## src/rtl/apb4_master_bridge.sv

```systemverilog
// Single-outstanding APB4 master: command stream in, APB4 transfer out, response stream back.
// Optional ACCESS watchdog enabled by defining APB4_MASTER_TIMEOUT_EN.
module apb4_master_bridge #(
    parameter int          ADDR_WIDTH     = 3,
    parameter int          DATA_WIDTH     = 32,
    parameter int          TIMEOUT_CYCLES = 16,
    parameter logic [2:0]  PPROT_VALUE    = 3'b000
) (
    input  logic                    pclk,
    input  logic                    presetn,
    input  logic                    cmd_valid,
    output logic                    cmd_ready,
    input  logic                    cmd_write,
    input  logic [ADDR_WIDTH-1:0]   cmd_addr,
    input  logic [DATA_WIDTH-1:0]   cmd_wdata,
    input  logic [DATA_WIDTH/8-1:0] cmd_strb,
    output logic                    rsp_valid,
    input  logic                    rsp_ready,
    output logic [DATA_WIDTH-1:0]   rsp_rdata,
    output logic                    rsp_slverr,
    output logic                    rsp_timeout,
    output logic                    psel,
    output logic                    penable,
    output logic                    pwrite,
    output logic [ADDR_WIDTH-1:0]   paddr,
    output logic [DATA_WIDTH-1:0]   pwdata,
    output logic [DATA_WIDTH/8-1:0] pstrb,
    output logic [2:0]              pprot,
    input  logic [DATA_WIDTH-1:0]   prdata,
    input  logic                    pready,
    input  logic                    pslverr
);
    localparam int STRB_W = DATA_WIDTH / 8;

    if (TIMEOUT_CYCLES < 1) begin : g_bad_timeout
        $error("TIMEOUT_CYCLES must be at least 1");
    end

    typedef enum logic [1:0] {IDLE, SETUP, ACCESS, RESP} state_t;

    state_t                  state_q, state_d;
    logic [ADDR_WIDTH-1:0]   paddr_q, paddr_d;
    logic                    pwrite_q, pwrite_d;
    logic [DATA_WIDTH-1:0]   pwdata_q, pwdata_d;
    logic [STRB_W-1:0]       pstrb_q, pstrb_d;
    logic [DATA_WIDTH-1:0]   rdata_q, rdata_d;
    logic                    slverr_q, slverr_d;
    logic                    tmo_hit;
    logic                    tmo_flag_d;

    // Bus controls decode straight from state so an async reset clears them at once.
    assign psel      = (state_q == SETUP) || (state_q == ACCESS);
    assign penable   = (state_q == ACCESS);
    assign rsp_valid = (state_q == RESP);
    assign cmd_ready = (state_q == IDLE) && presetn;
    assign pwrite    = pwrite_q;
    assign paddr     = paddr_q;
    assign pwdata    = pwdata_q;
    assign pstrb     = pstrb_q;
    assign pprot     = PPROT_VALUE;
    assign rsp_rdata = rdata_q;
    assign rsp_slverr = slverr_q;

`ifdef APB4_MASTER_TIMEOUT_EN
    localparam int CNT_W = $clog2(TIMEOUT_CYCLES + 1);
    logic [CNT_W-1:0] cnt_q, cnt_d;
    logic             tmo_q;

    always_comb begin
        cnt_d = cnt_q;
        if (state_q == SETUP)       cnt_d = '0;
        else if (state_q == ACCESS) cnt_d = cnt_q + CNT_W'(1);
    end

    // cnt_q counts completed ACCESS cycles, so this is the last allowed one.
    assign tmo_hit = (cnt_q == CNT_W'(TIMEOUT_CYCLES - 1));

    always_ff @(posedge pclk or negedge presetn) begin
        if (!presetn) begin
            cnt_q <= '0;
            tmo_q <= 1'b0;
        end else begin
            cnt_q <= cnt_d;
            if (state_q == ACCESS && state_d == RESP) tmo_q <= tmo_flag_d;
        end
    end
    assign rsp_timeout = tmo_q;
`else
    assign tmo_hit     = 1'b0;
    assign rsp_timeout = 1'b0;
`endif

    always_comb begin
        state_d    = state_q;
        paddr_d    = paddr_q;
        pwrite_d   = pwrite_q;
        pwdata_d   = pwdata_q;
        pstrb_d    = pstrb_q;
        rdata_d    = rdata_q;
        slverr_d   = slverr_q;
        tmo_flag_d = 1'b0;
        case (state_q)
            IDLE: if (cmd_valid && cmd_ready) begin
                paddr_d  = cmd_addr;
                pwrite_d = cmd_write;
                pwdata_d = cmd_wdata;
                pstrb_d  = cmd_write ? cmd_strb : '0;
                state_d  = SETUP;
            end
            SETUP: state_d = ACCESS;
            ACCESS: begin
                // pready on the expiry cycle takes priority over the watchdog.
                if (pready) begin
                    rdata_d  = pwrite_q ? '0 : prdata;
                    slverr_d = pslverr;
                    state_d  = RESP;
                end else if (tmo_hit) begin
                    rdata_d    = '0;
                    slverr_d   = 1'b1;
                    tmo_flag_d = 1'b1;
                    state_d    = RESP;
                end
            end
            RESP: if (rsp_ready) state_d = IDLE;
            default: state_d = IDLE;
        endcase
    end

    always_ff @(posedge pclk or negedge presetn) begin
        if (!presetn) begin
            state_q  <= IDLE;
            paddr_q  <= '0;
            pwrite_q <= 1'b0;
            pwdata_q <= '0;
            pstrb_q  <= '0;
            rdata_q  <= '0;
            slverr_q <= 1'b0;
        end else begin
            state_q  <= state_d;
            paddr_q  <= paddr_d;
            pwrite_q <= pwrite_d;
            pwdata_q <= pwdata_d;
            pstrb_q  <= pstrb_d;
            rdata_q  <= rdata_d;
            slverr_q <= slverr_d;
        end
    end
endmodule

```

## config.mk

```make
export PLATFORM = ihp-sg13g2
export DESIGN_NAME = apb4_master_bridge
export DESIGN_NICKNAME = d
export VERILOG_FILES = /design/src/rtl/apb4_master_bridge.sv
export SDC_FILE = /design/constraint.sdc
export NUM_CORES = 1
export LEC_CHECK = 0
export BUFFER_PORTS_ARGS = -buffer_cell sg13g2_buf_4
export CAP_MARGIN = 20
export CORE_MARGIN = 18
export CORE_UTILIZATION = 33
export CTS_CLUSTER_DIAMETER = 80
export DETAILED_ROUTE_END_ITERATION = 7
export SYNTH_ARGS = -nofsm -noshare
export SYNTH_HDL_FRONTEND = slang
export SYNTH_SLANG_ARGS = --single-unit
```

## constraint.sdc

```tcl
create_clock -name pclk -period 2.15 [get_ports pclk]
set_input_delay 0 -clock pclk [delete_from_list [all_inputs] [get_ports pclk]]
set_output_delay 0 -clock pclk [all_outputs]
set_load 0.01 [all_outputs]
```

==> impl_results.md <==
* Vias/cell at 4.92
* Unrepaired setup endpoints after global routing: no
* DRC Markers at 0
* Antenna violations before repair at 0
* FILL cells at 842
* Via count at 2527
* Antenna Cells at 0
* Setup crit start kind: primary input
* Post-CTS Resized at 0
* DR WL/cell at 26.6 um
* Mapped Avg Cell Area at 23.2 um2
* Total GRT Usage at 6.67%
* Tap cells at 0
* H-tree Lvls at 4
* Post-synthesis register bit count at 75
* Slew HR at 87.7%
* Starting Density at 33.9%
* Final Instance Area at 9530 um2
* Seq/Total Area, Yosys at 64.1%
* Final WL at 13600 um
* R2R Path Start: state_q[1]$_DFFE_PN0P_
* Initial DRC count at 88
* Placed inst area at 7870 um2
* Post-CTS Setup Bufs at 0
* IO Pins at 159
* Multi-input gate area at approximately 1700 um2
* FMAX at 0.761 GHz
* CP required at 2.30 ns
* Worst-Skew Late Latency at 0.33 ns
* Register Area at approximately 3700 um2
* Grt total ovfl at 0
* Final Hold Violating Endpoints at 0
* Critical Path End Type: async pin
* Yosys warning count at 1
* Num CTS Buffers at 17
* CTS root buf: buf_4
* Core area at between 15000 and 20000 um2
* Crit path kind: in2async
* Max VDD drop at 5820 uV
* Dpl ws at 0.835 ns
* Max-fanout violation count at 1
* IO Port Bufs at 154
* PwrDens at 601 nW/um2
* Hold Path Origin: cmd_valid
* Final worst slack at between 0.8 and 0.9 ns
* Max-cap violations at 0
* Fin crit share at around 61%
* # hold bufs at CTS at 75
* Clk buf depth at 2
* Remaining antenna violation count at 0
* Yosys top cell by area: dfrbpq_1
* Synth top area share at 64.1%
* Slew at the pin closest to its max-slew limit at roughly 0.3 ns
* Setup TNS at 0 ns
* Endpoints failing setup at 0
* Vias in the first global route at 2828
* Fin. max-slew vios at 0
* DIE HEIGHT at between 150 and 200 um
* Tmin final at 1.31 ns
* Die width at 168 um
* Count leader, synth: dfrbpq_1
* First-pass GRT wire length at 20700 um
* Top cells by count, synth: dfrbpq_1 (75), mux2_1 (40), nand2b_1 (33)
* Largest net degree at the start of global routing at 17
* Syn Std Cell Area at 5740 um2
* Crit path max fanout at 8
* Status: complete, but fails checks
* Share of cells above drive strength 1 at between 30 and 40%
* Placed wire-length estimate at roughly 10000 um
* P_leak at between 500 and 600 nW
* Failing checks: fanout limit
* # rows at 34
* Clock transition at the registers of the reported paths at 0.03 ns
* Distinct cells, synth at 18
* Hold/Removal Path Class: in2reg
* First-pass DRT Iterations at 4
* Post-layout util at about 56%
* CP arrival at approximately 1.5 ns
* Sink Count at 75
* Nets at 589
* Die footprint at approximately 28000 um2
* Clk_skew at 0.00768 ns
* P&R area growth vs syn at 66.2%
* Final hold slack at 0.0522 ns
* CTS tree: done
* Largest cells by area after synthesis: dfrbpq_1 (64%), mux2_1 (13%), nand2b_1 (5.2%)
* Most used flip-flop cell after synthesis: dfrbpq_1
* Critical Path Start: presetn
* Mapped Cells at 247
* Routability cong. at 0.566
==> report_power, final <==
part           switching [mW]  total (mW)  internal [mW]
clock network           0.352       0.919          0.566
registers               0.256        3.02           2.76
logic                   0.663        1.79           1.13
total                    1.27        5.73           4.46
==> layout by cell type (no fill, tap or decap) <==
cell type,n
buf_4,155
dlygate4sd3_1,76
dfrbpq_1,75
mux2_1,40
nand2b_1,33
nand2_1,32
o21ai_1,32
buf_1,32
buf_8,16
and2_1,6
inv_1,5
tielo,4
nand3b_1,2
nor2b_1,1
xor2_1,1
nor2_2,1
and3_1,1
a21oi_1,1
mux2_2,1
==> final cells by class <==
class / count / area share [%]
multi-input combinational: 151 / 17.9
timing repair buffer: 262 / 38.9
tie: 4 / 0.304
clock inverter: 5 / 0.285
clock buffer: 17 / 4.11
sequential: 75 / 38.5
==> routing by layer <==
metal	up-vias	wire length [um]	GRT usage, %	part of all wire (%)
Metal1	1407	-	-	-
Metal2	1105	7660	17.1	56
Metal5	-	0	0	0
Metal3	15	5910	10.4	43
Metal4	0	78	0	0.57
==> logic make-up (layout without fill, tap and decap cells) <==
logic type	Yosys count	after routing	synth area share [%]
buffers and inverters	20	284	6.11
XOR/XNOR	1	1	0.253
AND/OR/NAND/NOR	76	76	11.2
flip-flops	75	75	64.1
AO/OA/AOI/OAI	33	33	5.22
multiplexers	41	41	13.0
other	1	4	0.127
==> worst max-delay path: stages <==
cell and delay, ns:
dlygate4sd3_1 0.36, buf_4 0.12, buf_1 0.15, buf_1 0.20
buf_1 0.21, buf_1 0.20, buf_1 0.22
==> per-stage QoR <==
step           total power, mW  instances
2_1_floorplan             3.73        250
3_3_place_gp              4.75        416
3_5_place_dp              4.77        416
4_1_cts                   5.79        513
5_1_grt                   6.03        514
6_report                  5.73        514
==> final timing paths <==
check | cells after the start | end | slack (ns)
max | 7 | rsp_rdata[14]$_DFFE_PN0P_ | 0.84
min | 3 | state_q[0]$_DFFE_PN0P_ | 0.05
max reg2reg | 5 | pwdata[21]$_DFFE_PN0P_ | 0.87
min reg2reg | 2 | rsp_rdata[23]$_DFFE_PN0P_ | 0.29
max in group pclk | 5 | pwdata[21]$_DFFE_PN0P_ | 0.87
min in group asynchronous | 2 | pwdata[3]$_DFFE_PN0P_ | 0.27
==> registers in the layout, indices dropped and copies added (netlist names) <==
signal / flops
rsp_rdata: 32
rsp_slverr: 1
state_q: 2
pwdata: 32
pstrb: 4
pwrite: 1
paddr: 3
No activity file was read; power rests on OpenSTA's default activity.
